[src/rtl/mem_stage_access_unit_if.sv]
// Request/response bus between the MEM stage and the access unit,
// plus the pin bundle toward the byte-addressed data RAM.
interface mem_stage_access_unit_if;
  logic        req_valid;
  logic        req_ready;
  logic        req_write;
  logic [1:0]  req_size;
  logic        req_signed;
  logic [31:0] req_addr;
  logic [31:0] req_wdata;
  logic        resp_valid;
  logic        resp_error;
  logic [31:0] resp_rdata;
  logic        ram_enable;
  logic        ram_readwrite;
  logic [31:0] ram_address;
  logic [31:0] ram_datain;
  logic [1:0]  ram_size;
  logic [31:0] ram_dataout;

  modport master (
    output req_valid, req_write, req_size, req_signed, req_addr, req_wdata,
    input  req_ready, resp_valid, resp_error, resp_rdata
  );

  modport slave (
    input  req_valid, req_write, req_size, req_signed, req_addr, req_wdata,
    output req_ready, resp_valid, resp_error, resp_rdata,
    output ram_enable, ram_readwrite, ram_address, ram_datain, ram_size,
    input  ram_dataout
  );

  modport ram (
    input  ram_enable, ram_readwrite, ram_address, ram_datain, ram_size,
    output ram_dataout
  );
endinterface

[src/rtl/mem_stage_access_unit.sv]
// MEM-stage controller for the data RAM: one request at a time, driven through a
// setup/strobe/capture sequence, with load extension and up-front access checking.
module mem_stage_access_unit #(
  parameter int MEM_BYTES = 256
) (
  input  logic                    clk,
  input  logic                    reset_n,
  mem_stage_access_unit_if.slave  bus
);

  typedef enum logic [1:0] {IDLE, SETUP, STROBE, CAPTURE} state_t;

  localparam logic [32:0] MEM_LIMIT = 33'(MEM_BYTES);

  state_t      state, state_nxt;
  logic        ready;
  logic        accept;
  logic        req_err;
  logic        lat_signed;
  logic        resp_valid_q;
  logic        resp_error_q;
  logic [31:0] resp_rdata_q;
  logic        ram_enable_q;
  logic        ram_readwrite_q;
  logic [31:0] ram_address_q;
  logic [31:0] ram_datain_q;
  logic [1:0]  ram_size_q;

  function automatic logic [2:0] size_bytes(input logic [1:0] size);
    case (size)
      2'b00:   return 3'd1;
      2'b01:   return 3'd2;
      default: return 3'd4;
    endcase
  endfunction

  // Priority order matters only for readability; any hit rejects the request.
  function automatic logic access_error(input logic [1:0] size, input logic [31:0] addr);
    logic [32:0] last;
    last = {1'b0, addr} + {30'd0, size_bytes(size)} - 33'd1;
    if (size == 2'b11)                     return 1'b1;
    if (size == 2'b01 && addr[0])          return 1'b1;
    if (size == 2'b10 && addr[1:0] != 0)   return 1'b1;
    return (last >= MEM_LIMIT);
  endfunction

  function automatic logic [31:0] extend_load(input logic [1:0] size, input logic is_signed,
                                              input logic [31:0] data);
    logic signed [7:0]  byte_s;
    logic signed [15:0] half_s;
    byte_s = signed'(data[7:0]);
    half_s = signed'(data[15:0]);
    case (size)
      2'b00:   return is_signed ? 32'(byte_s) : {24'd0, data[7:0]};
      2'b01:   return is_signed ? 32'(half_s) : {16'd0, data[15:0]};
      default: return data;
    endcase
  endfunction

  assign ready   = reset_n && (state == IDLE);
  assign accept  = bus.req_valid && ready;
  assign req_err = access_error(bus.req_size, bus.req_addr);

  always_comb begin
    state_nxt = state;
    case (state)
      IDLE:    if (accept && !req_err) state_nxt = SETUP;
      SETUP:   state_nxt = STROBE;
      STROBE:  state_nxt = CAPTURE;
      CAPTURE: state_nxt = IDLE;
      default: state_nxt = IDLE;
    endcase
  end

  always_ff @(posedge clk) begin
    if (!reset_n) begin
      state           <= IDLE;
      resp_valid_q    <= 1'b0;
      resp_error_q    <= 1'b0;
      resp_rdata_q    <= '0;
      ram_enable_q    <= 1'b0;
      ram_readwrite_q <= 1'b0;
      ram_address_q   <= '0;
      ram_datain_q    <= '0;
      ram_size_q      <= 2'b00;
      lat_signed      <= 1'b0;
    end else begin
      state        <= state_nxt;
      resp_valid_q <= 1'b0;
      resp_error_q <= 1'b0;
      ram_enable_q <= (state_nxt == STROBE);
      // Accept edge: rejected requests answer immediately and leave the RAM pins alone.
      if (accept) begin
        if (req_err) begin
          resp_valid_q <= 1'b1;
          resp_error_q <= 1'b1;
          resp_rdata_q <= '0;
        end else begin
          ram_address_q   <= bus.req_addr;
          ram_size_q      <= bus.req_size;
          ram_readwrite_q <= bus.req_write;
          ram_datain_q    <= bus.req_wdata;
          lat_signed      <= bus.req_signed;
        end
      end
      // Capture edge: RAM data has been stable since the strobe.
      if (state == CAPTURE) begin
        resp_valid_q <= 1'b1;
        resp_rdata_q <= ram_readwrite_q ? 32'd0
                                        : extend_load(ram_size_q, lat_signed, bus.ram_dataout);
      end
    end
  end

  assign bus.req_ready     = ready;
  assign bus.resp_valid    = resp_valid_q;
  assign bus.resp_error    = resp_error_q;
  assign bus.resp_rdata    = resp_rdata_q;
  assign bus.ram_enable    = ram_enable_q;
  assign bus.ram_readwrite = ram_readwrite_q;
  assign bus.ram_address   = ram_address_q;
  assign bus.ram_datain    = ram_datain_q;
  assign bus.ram_size      = ram_size_q;

endmodule

[src/flat_wrapper.sv]
// flat-port wrapper written by rule: the top's interface ports become plain ports
module mem_stage_access_unit_flat 
#(
  parameter int MEM_BYTES = 256
)
  (clk, reset_n, bus_req_valid, bus_req_write, bus_req_size, bus_req_signed, bus_req_addr, bus_req_wdata, bus_req_ready, bus_resp_valid, bus_resp_error, bus_resp_rdata, bus_ram_enable, bus_ram_readwrite, bus_ram_address, bus_ram_datain, bus_ram_size, bus_ram_dataout);
  mem_stage_access_unit_if bus_i ();
  input  logic clk;
  input  logic reset_n;
  input wire logic [$bits(bus_i.req_valid)-1:0] bus_req_valid;
  input wire logic [$bits(bus_i.req_write)-1:0] bus_req_write;
  input wire logic [$bits(bus_i.req_size)-1:0] bus_req_size;
  input wire logic [$bits(bus_i.req_signed)-1:0] bus_req_signed;
  input wire logic [$bits(bus_i.req_addr)-1:0] bus_req_addr;
  input wire logic [$bits(bus_i.req_wdata)-1:0] bus_req_wdata;
  output wire logic [$bits(bus_i.req_ready)-1:0] bus_req_ready;
  output wire logic [$bits(bus_i.resp_valid)-1:0] bus_resp_valid;
  output wire logic [$bits(bus_i.resp_error)-1:0] bus_resp_error;
  output wire logic [$bits(bus_i.resp_rdata)-1:0] bus_resp_rdata;
  output wire logic [$bits(bus_i.ram_enable)-1:0] bus_ram_enable;
  output wire logic [$bits(bus_i.ram_readwrite)-1:0] bus_ram_readwrite;
  output wire logic [$bits(bus_i.ram_address)-1:0] bus_ram_address;
  output wire logic [$bits(bus_i.ram_datain)-1:0] bus_ram_datain;
  output wire logic [$bits(bus_i.ram_size)-1:0] bus_ram_size;
  input wire logic [$bits(bus_i.ram_dataout)-1:0] bus_ram_dataout;
  assign bus_i.req_valid = bus_req_valid;
  assign bus_i.req_write = bus_req_write;
  assign bus_i.req_size = bus_req_size;
  assign bus_i.req_signed = bus_req_signed;
  assign bus_i.req_addr = bus_req_addr;
  assign bus_i.req_wdata = bus_req_wdata;
  assign bus_req_ready = bus_i.req_ready;
  assign bus_resp_valid = bus_i.resp_valid;
  assign bus_resp_error = bus_i.resp_error;
  assign bus_resp_rdata = bus_i.resp_rdata;
  assign bus_ram_enable = bus_i.ram_enable;
  assign bus_ram_readwrite = bus_i.ram_readwrite;
  assign bus_ram_address = bus_i.ram_address;
  assign bus_ram_datain = bus_i.ram_datain;
  assign bus_ram_size = bus_i.ram_size;
  assign bus_i.ram_dataout = bus_ram_dataout;
  mem_stage_access_unit #(.MEM_BYTES(MEM_BYTES)) u_core (.clk(clk), .reset_n(reset_n), .bus(bus_i));
endmodule
[config.mk]
export PLATFORM = ihp-sg13g2
export DESIGN_NAME = mem_stage_access_unit_flat
export DESIGN_NICKNAME = d
export VERILOG_FILES = /design/src/rtl/mem_stage_access_unit_if.sv /design/src/rtl/mem_stage_access_unit.sv /design/src/flat_wrapper.sv
export SDC_FILE = /design/constraint.sdc
export NUM_CORES = 1
export LEC_CHECK = 0
export BUFFER_PORTS_ARGS = -buffer_cell sg13g2_buf_2
export CAP_MARGIN = 25
export CORE_MARGIN = 25
export CORE_UTILIZATION = 53
export CTS_CLUSTER_SIZE = 6
export DETAILED_ROUTE_END_ITERATION = 8
export GPL_TIMING_DRIVEN = 0
export PLACE_DENSITY_LB_ADDON = 0.25
export REMOVE_ABC_BUFFERS = 1
export SYNTH_ARGS = -nofsm -noshare
export SYNTH_HDL_FRONTEND = slang
export SYNTH_SLANG_ARGS = --single-unit
[constraint.sdc]
create_clock -name clk -period 2.46 [get_ports clk]
set_input_delay 0 -clock clk [delete_from_list [all_inputs] [get_ports clk]]
set_output_delay 0 -clock clk [all_outputs]
set_load 0.05 [all_outputs]
==> impl_results.md, run 1 <==
- Final nets: 1156
- Final HPWL DP: 21950 um
- H-tree depth: 4
- Count of input and output buffers: 205
- First-pass GRT wire length: 43660 um
- GPL Wtd Cong: 0.6111
- Skew final: 12.79 ps
- Clk sinks: 105
- Reg2Reg Depth: 10
- Mapped Area: 10650 um^2
- Worst EP arrival: 2460 ps
- Core area: 19740 um^2
- Fmax: 439.0 MHz
- Cell-internal power: 3446 uW
- Area Growth Syn to Fin: 39.71%
- Vias in the first global route: 6103
- Cell Pwr Density: 275.9 nW/um^2
- Number of max-cap violations: 0
- WL per Instance: 27.51 um
- Net Sw Frac: 16.04%
- Cell variety after synth: 37
- Post-synth top area share: 48.32%
- DRT antenna net count: 0
- CTS tree: built
- Kind of critical path: primary input to flop
- Initial antenna violation count: 0
- # Taps: 0
- CTS root buf: buf_8
- Most frequent cells in the layout: buf_2, dfrbpq_1, tiehi, dlygate4sd3_1, nand2_1
- FF+latch count, synth: 105
- Antenna cells: 0
- Setup TNS: 0 ps
- Cells after DPL: 958
- Die Area: 36760 um^2
- Clock power share: 36.2%
- Clock-pin slew on the worst setup and hold paths: 30 ps
- Total overflow reported by the global router: 0
- Routed WL: 29110 um
- Top cells by area, synth: dfrbpq_1, o21ai_1, nand3_1, nand2_1, a21o_1
- Post-Syn Instances: 643
- Largest net degree at the start of global routing: 17
- Post-CTS Repair Setup Buffers: 0
- Area leader, netlist: dfrbpq_1
- Final Non-Filler Cells: 1058
- NetSw: 658.1 uW
- Failing checks: fanout limit
- Ratio of cells with drive above 1 in the final layout: 22.50%
- Worst Hold Depth: 4
- RSZ-0062 raised after global routing: no
- CP endpoint kind: flop
- Iteration-0 DRC Markers: 555
- Startpoint Class: primary input
- Worst hold path type: primary input to flop
- Pins over their slew limit: 0
- DRC Markers: 0
- VDD IR max: 5.418 mV
- TritonCTS Buffers: 17
- Vias per inst: 5.771
- Slew margin rel.: 85.72%
- Max-fanout violation count: 1
- Status: finished, violations left
- Die Span Y: 191.7 um
- Initial cell density of the core: 53.93%
- Worst path required time: 2640 ps
- Site Rows: 37
- Total number of vias: 6106
- Sequential area share after synthesis: 48.32%
- Synthesis Warnings: 1
- Total track usage: 10.54%
- DIE WIDTH: 191.7 um
- Comb pwr share: 7.5%
- Endpoints failing hold: 0
- Crit path max fanout: 8
- Final period utilization: 92.61%
- Least-Margin Pin Slew: 358.1 ps
- Reg power frac: 56.3%
- Post-layout util: 75.35%
- Max Root-Sink Buffers: 2
- Final setup fails: 0
- Most common cell after layout, fill and taps aside: buf_2
- Top-level port count: 206
- DR pass1 iterations: 5
- Worst skew pair latency: 300 ps
- Minimum clock period: 2278 ps
- Cell leakage power: 0.4279 uW
- Syn avg cell area: 16.56 um^2
-- cells in the mapped netlist (all sizes together) --
cell type,number
a21o,37
a21oi,42
a221oi,8
a22oi,14
and2,48
and3,8
and4,11
buf,61
dfrbpq,105
dlygate4sd2,3
inv,19
mux2,3
nand2,72
nand2b,7
nand3,58
nand3b,1
nand4,15
nor2,16
nor2b,3
nor3,12
nor4,15
o21ai,60
or2,13
or3,1
or4,5
tiehi,1
xnor2,4
xor2,1
-- worst max-delay path, cell delays in order --
cell      delay [ps]
buf_2             50
buf_1            150
buf_1            200
and4_2           250
and2_1           130
a221oi_1         110
nor4_2           190
and4_1           170
and4_1           170
nand3_1          130
a221oi_1         190
buf_1            180
buf_1            190
buf_1            200
a21o_1           150
-- kinds of logic after synthesis --
family	share of synthesized area (%)
multiplexers	0.5114
buffers and inverters	9.835
other	0.06818
XOR/XNOR	0.6818
AND/OR/NAND/NOR	24.95
flip-flops	48.32
AO/OA/AOI/OAI	15.63
-- per-layer routing --
metal | wire [um] | track usage [%]
Metal2 | 15560 | 27.09
Metal3 | 12590 | 16.06
Metal4 | 960 | 0.2684
Metal5 | 0 | 0
-- metrics by stage --
| stage | instance area (um^2) | setup slack [ps] | hold slack, ps | power (uW) |
|---|---|---|---|---|
| CTS | 14850 | 36.37 | 16.43 | 4112 |
| global route | 14870 | 6.013 | 35.24 | 4216 |
| global placement | 12320 | -2748 | 168.8 | 2531 |
| finish | 14870 | 181.9 | 20.83 | 4104 |
| floorplan | 10460 | -1552 | 102.5 | 2424 |
| detailed placement | 12820 | -239.3 | 174.5 | 2551 |
-- power by group through the flow --
| stage | registers (uW) | clock network [uW] | logic [uW] |
|---|---|---|---|
| CTS | 2310 | 1510 | 293 |
| finish | 2310 | 1490 | 307 |
| floorplan | 2340 | 0 | 87.6 |
| detailed placement | 2330 | 0 | 218 |
| global placement | 2330 | 0 | 197 |
| global route | 2310 | 1570 | 332 |
-- sequential cells by signal, indices dropped and copies added, names as in the netlist --
signal,count
u_core.bus.resp_error,1
u_core.bus.resp_rdata,32
u_core.bus.ram_readwrite,1
u_core.state,2
u_core.lat_signed,1
u_core.bus.ram_size,2
u_core.bus.ram_address,32
u_core.bus.resp_valid,1
u_core.bus.ram_enable,1
u_core.bus.ram_datain,32
-- area by class of cell --
| class | count | area [um^2] |
|---|---|---|
| clock buffers | 17 | 749.3 |
| clock inverters | 7 | 38.10 |
| fillers | 809 | 4864 |
| inverters | 19 | 103.4 |
| multi-input cells | 454 | 4462 |
| flip-flops and latches | 105 | 5144 |
| tie cells | 105 | 762.0 |
| repair buffers | 351 | 3614 |
-- what timing repair did --
| action | 4_1_cts | 5_1_grt |
|---|---|---|
| gates resized for setup | 0 | 5 |
| hold buffers | 76 | 0 |
| setup endpoints to repair | 0 | 23 |
| endpoints found under the hold margin | 77 | 0 |
-- final timing paths --
check	start	end	slack (ps)
worst max-delay path	bus_req_addr[23]	u_core.bus.resp_rdata[6]$_SDFFE_PN0P_	180
worst min-delay path	reset_n	u_core.state[1]$_SDFF_PN0_	20
worst max register to register	u_core.state[0]$_SDFF_PN0_	u_core.bus.ram_address[10]$_SDFFE_PN0P_	810
worst min register to register	u_core.bus.ram_address[29]$_SDFFE_PN0P_	u_core.bus.ram_address[29]$_SDFFE_PN0P_	270
No activity file was read; power rests on OpenSTA's default activity.
==> inputs of run 2 (changes only) <==
- CORE_MARGIN: 25 -> 20
- HOLD_SLACK_MARGIN: not set -> 0.03
==> impl_results.md, run 2 (synthesized netlist as in run 1, its figures left out) <==
- TritonCTS Buffers: 17 (unchanged)
- Initial antenna violation count: 0 (unchanged)
- Worst EP arrival: 2480 ps (+20 ps)
- Endpoints failing hold: 0 (unchanged)
- Routed WL: 29260 um (+0.52%)
- Crit path max fanout: 8 (unchanged)
- Design Area, Final: 14910 um^2 (+0.27%)
- Clock-pin slew on the worst setup and hold paths: 30 ps (about the same)
- Most common cell after layout, fill and taps aside: buf_2
- Cell Pwr Density: 274.7 nW/um^2 (-0.44%)
- Max Root-Sink Buffers: 2 (unchanged)
- Iteration-0 DRC Markers: 439 (-21%)
- DR pass1 iterations: 5 (unchanged)
- Final HPWL DP: 20980 um (-4.4%)
- Worst Hold Slack: 57.93 ps (+37.10 ps)
- Kind of critical path: primary input to flop
- Vias in the first global route: 6151 (+0.79%)
- WL per Instance: 27.63 um (+0.43%)
- # Taps: 0 (unchanged)
- Die Span Y: 181.7 um (-5.2%)
- CTS root buf: buf_8
- H-tree depth: 4 (unchanged)
- Total overflow reported by the global router: 0 (unchanged)
- Count of input and output buffers: 205 (unchanged)
- First-pass GRT wire length: 44470 um (+1.9%)
- Minimum clock period: 2310 ps (+32.34 ps)
- Metal3 WL: 12180 um (-3.3%)
- CTS tree: built
- Metal4 wire len: 1500 um (+56%)
- Setup WS post-layout: 149.5 ps (-32.34 ps)
- Antenna cells: 0 (unchanged)
- Largest net degree at the start of global routing: 17 (unchanged)
- Site Rows: 36 (-2.7%)
- Worst path required time: 2630 ps (about the same)
- Vias per inst: 5.828 (+0.99%)
- Total track usage: 11.74% (+1.2 points)
- Max-fanout violation count: 1 (unchanged)
- Cell leakage power: 0.3881 uW (-9.3%)
- Least-Margin Pin Slew: 360.4 ps (+2.275 ps)
- Core area: 19200 um^2 (-2.7%)
- DRT antenna net count: 0 (unchanged)
- Startpoint Class: primary input
- Skew final: 3.946 ps (-8.847 ps)
- GPL Wtd Cong: 0.5818 (-4.8%)
- Worst hold path type: primary input to flop
- Most frequent cells in the layout: buf_2, dfrbpq_1, tiehi, dlygate4sd3_1, nand2_1
- DIE WIDTH: 181.7 um (-5.2%)
- Failing checks: fanout limit
- Slew margin rel.: 85.63% (-0.091 points)
- Worst skew pair latency: 290 ps (about the same)
- Final nets: 1157 (+0.087%)
- Total design power: 4097 uW (-0.17%)
- Status: finished, violations left
- VDD IR max: 6.067 mV (+12%)
- CP endpoint kind: flop
- Die Area: 33020 um^2 (-10%)
- Final period utilization: 93.92% (+1.3 points)
- Total number of vias: 6172 (+1.1%)
- Final-layout fill cell count: 779 (-3.7%)
- Placed Area: 12800 um^2 (-0.17%)
- Ratio of cells with drive above 1 in the final layout: 22.85% (+0.36 points)
- Clk sinks: 105 (unchanged)
- Top-level port count: 206 (unchanged)
- Area Growth Syn to Fin: 40.09%
- DRC Markers: 0 (unchanged)
- Number of max-cap violations: 0 (unchanged)
- Dpl ws: -338.9 ps (-99.61 ps)
- Fmax: 432.8 MHz (-1.4%)
- Final setup fails: 0 (unchanged)
- Pins over their slew limit: 0 (unchanged)
- Wire length on Metal2: 15580 um (about the same)
- Initial cell density of the core: 55.43% (+1.5 points)
run 2: final cells by class:
type | instances | area (um^2) | area share, %
repair buffers | 352 | 3656 | 24.52
clock buffers | 17 | 749.3 | 5.025
flip-flops and latches | 105 | 5144 | 34.49
multi-input cells | 454 | 4460 | 29.91
inverters | 19 | 103.4 | 0.6935
tie cells | 105 | 762.0 | 5.110
clock inverters | 7 | 38.10 | 0.2555
run 2: worst max-delay path, stage by stage:
cell and delay (ps):
buf_2 80, dlygate4sd3_1 370, inv_1 50, a21oi_1 140, nand3_1 210, a221oi_1 200, or2_2 120, and4_1 150
nand4_1 140, buf_1 110, buf_1 120, buf_1 150, buf_2 140, o21ai_1 90, dlygate4sd3_1 380
run 2: per-layer routing:
| metal | part of all wire [%] | global-route usage, % |
|---|---|---|
| Metal2 | 53 | 31.11 |
| Metal3 | 42 | 17.11 |
| Metal4 | 5.1 | 0.4190 |
| Metal5 | 0.021 | 0 |
run 2: where the power goes:
part | total (uW) | internal, uW | switching (uW)
Sequential | 2310 | 2310 | 0.351
Combinational | 311 | 153 | 157
Clock | 1470 | 981 | 492
run 2: final timing paths:
kind,from,to,slack (ps),cells past startpoint
max,bus_req_addr[2],u_core.bus.ram_datain[31]$_SDFFE_PN0P_,150,15
min,reset_n,u_core.bus.ram_readwrite$_SDFFE_PN0P_,60,4
max reg2reg,u_core.state[0]$_SDFF_PN0_,u_core.bus.ram_datain[31]$_SDFFE_PN0P_,630,9
min reg2reg,u_core.bus.ram_address[8]$_SDFFE_PN0P_,u_core.bus.ram_address[8]$_SDFFE_PN0P_,270,1
run 2: repair_timing:
item / in CTS / in global routing
hold buffers: 79 / 0
endpoints found under the setup margin: 8 / 15
hold endpoints to repair: 78 / 0
gates resized for setup: 0 / 9
gates cloned: 0 / 0
setup buffers: 1 / 0
pin swaps: 1 / 3
run 2: stage by stage:
stage / utilization, % / TNS (ps) / std cells
after floorplan: - / -96550 / 683
after global placement: 64.13 / -211230 / 888
after detailed placement: 66.67 / -4645 / 955
after CTS: 77.52 / 0 / 1059
after global routing: 77.66 / -2.659 / 1059
final: 77.66 / 0 / 1059
==> inputs of run 3 (changes only) <==
- CORE_MARGIN: 20 -> 22
==> impl_results.md, run 3 (synthesized netlist as in run 1, its figures left out) <==
- TritonCTS Buffers: 17 (unchanged)
- Core area: 19800 um^2 (+3.1%)
- Fmax: 435.0 MHz (+0.50%)
- Cell Pwr Density: 275.8 nW/um^2 (+0.39%)
- Wire length on Metal2: 15240 um (-2.2%)
- Worst Hold Depth: 4 (unchanged)
- Post-layout util: 75.18% (-2.5 points)
- Crit path cell chain: buf_2, buf_1, buf_1, and4_1, nand4_1, and2_1, a21o_1, or4_1, a22oi_1, nand3_1, a221oi_1, buf_1, buf_1, buf_1, a21o_1
- H-tree depth: 4 (unchanged)
- DRT antenna net count: 0 (unchanged)
- Skew final: 3.309 ps (-0.6367 ps)
- Number of max-cap violations: 0 (unchanged)
- Initial cell density of the core: 53.75% (-1.7 points)
- CTS tree: built
- Most common cell after layout, fill and taps aside: buf_2
- VDD IR max: 6.140 mV (+1.2%)
- Worst hold path type: primary input to flop
- Routed WL: 29360 um (+0.33%)
- Die Area: 34490 um^2 (+4.5%)
- Setup WS post-layout: 161.0 ps (+11.51 ps)
- Largest net degree at the start of global routing: 17 (unchanged)
- WL per Instance: 27.70 um (+0.24%)
- Max Root-Sink Buffers: 2 (unchanged)
- Worst skew pair latency: 290 ps (about the same)
- RSZ-0062 raised after global routing: no
- GPL Wtd Cong: 0.5850 (+0.55%)
- Worst Hold Slack: 37.74 ps (-20.19 ps)
- Multi-input gate area: 4463 um^2 (about the same)
- Pins over their slew limit: 0 (unchanged)
- Critical R2R Capture: u_core.bus.ram_address[19]$_SDFFE_PN0P_
- Area Growth Syn to Fin: 39.87%
- Total overflow reported by the global router: 0 (unchanged)
- Total number of vias: 6134 (-0.62%)
- Failing checks: fanout limit
- Worst Hold End: u_core.bus.ram_size[1]$_SDFFE_PN0P_
- Highest routed layer: Metal5
- Endpoints failing hold: 0 (unchanged)
- Count of input and output buffers: 205 (unchanged)
- Crit-path most repeated cell: buf_1
- Worst path required time: 2630 ps (about the same)
- Total track usage: 11.37% (-0.36 points)
- Least-Margin Pin Slew: 351.7 ps (-8.674 ps)
- Antenna cells: 0 (unchanged)
- Clk sinks: 105 (unchanged)
- Final-layout fill cell count: 828 (+6.3%)
- Register area: 5144 um^2 (unchanged)
- Die Span Y: 185.7 um (+2.2%)
- Metal4 wire len: 1438 um (-4.1%)
- Max-fanout violation count: 1 (unchanged)
- Hold Crit Start: reset_n
- DIE WIDTH: 185.7 um (+2.2%)
- Site Rows: 37 (+2.8%)
- Reg-to-Reg Start: u_core.state[0]$_SDFF_PN0_
- Vias per inst: 5.787 (-0.71%)
- Worst EP arrival: 2470 ps (about the same)
- Clock-pin slew on the worst setup and hold paths: 30 ps (about the same)
- DR pass1 iterations: 4 (-1)
- Most frequent cells in the layout: buf_2, dfrbpq_1, tiehi, dlygate4sd3_1, nand2_1
- Metal3 WL: 12660 um (+3.9%)
- Minimum clock period: 2299 ps (-11.51 ps)
- Startpoint Class: primary input
- Iteration-0 DRC Markers: 465 (+5.9%)
- Final setup fails: 0 (unchanged)
- CP startpoint: bus_req_addr[21]
- Status: finished, violations left
- CTS root buf: buf_8
- Dpl ws: -353.5 ps (-14.65 ps)
- Final nets: 1158 (+0.086%)
- Initial antenna violation count: 0 (unchanged)
- Slew margin rel.: 85.97% (+0.35 points)
- Crit path largest cell delay: 230 ps (-150 ps)
- DRC Markers: 0 (unchanged)
- First-pass GRT wire length: 43810 um (-1.5%)
- Ratio of cells with drive above 1 in the final layout: 22.55% (-0.30 points)
- Cell leakage power: 0.4290 uW (+11%)
- Reg2Reg Depth: 10 (+1)
- Crit path max fanout: 8 (unchanged)
- Slowest cell on crit path: and4_1
- R2R setup slack: 770 ps (+140 ps)
- Top-level port count: 206 (unchanged)
- Kind of critical path: primary input to flop
- CP endpoint kind: flop
- Vias in the first global route: 6137 (-0.23%)
- Final HPWL DP: 21200 um (+1.0%)
- # Taps: 0 (unchanged)
- Final period utilization: 93.45% (-0.47 points)
[run 3: cell count changes in the layout (fill, tap and decap cells not counted)]
cell           before  now
buf_1              61   69
buf_2             212  208
dlygate4sd3_1      79   76
nand2_1            72   71
nand2_2             0    1
[run 3: how the worst max path moves through the flow]
stage / to / slack, ps / cells after the start
finish: u_core.bus.resp_rdata[19]$_SDFFE_PN0P_ / 160 / 15
global placement: u_core.bus.ram_address[24]$_SDFFE_PN0P_ / -2780 / 7
floorplan: u_core.bus.ram_address[10]$_SDFFE_PN0P_ / -1550 / 9
detailed placement: u_core.bus.ram_address[13]$_SDFFE_PN0P_ / -350 / 17
CTS: u_core.bus.ram_address[20]$_SDFFE_PN0P_ / 10 / 16
global route: u_core.bus.ram_address[17]$_SDFFE_PN0P_ / 7 / 16
[run 3: where the power goes]
group	switching [uW]	internal, uW
combinational	157	152
clock	504	981
sequential	0.267	2310
total	661	3450
[run 3: final cells by class]
type	instances	area share, %
clock inverters	7	0.2559
tie cells	105	5.118
inverters	19	0.6946
flip-flops and latches	105	34.55
multi-input cells	454	29.98
repair buffers	353	24.37
clock buffers	17	5.033
[run 3: repair_timing]
item	CTS	global route
pin swaps	1	1
hold endpoints to repair	77	0
setup endpoints to repair	8	27
cloned	0	0
resized for setup	0	6
setup buffers	1	1
hold buffers	76	0
[run 3: per-stage QoR]
step / TNS, ps / instance area (um^2) / power [uW] / instances
after floorplan: -96550 / 10460 / 2424 / 683
after global placement: -208200 / 12320 / 2531 / 888
after detailed placement: -5133 / 12820 / 2552 / 958
final: 0 / 14890 / 4106 / 1060
after global routing: 0 / 14890 / 4209 / 1060
after CTS: 0 / 14860 / 4111 / 1059
[run 3: layer usage]
metal | vias to the layer above | track usage (%)
Metal2 | 2845 | 29.66
Metal4 | 3 | 0.5985
Metal3 | 225 | 16.84
Metal5 | - | 0
Metal1 | 3061 | -
[run 3: critical path: cells and delay by family]
| family | cells | cell delay, ps |
|---|---|---|
| AO/OA/AOI/OAI | 4 | 590 |
| buffers and inverters | 6 | 990 |
| AND/OR/NAND/NOR | 5 | 900 |
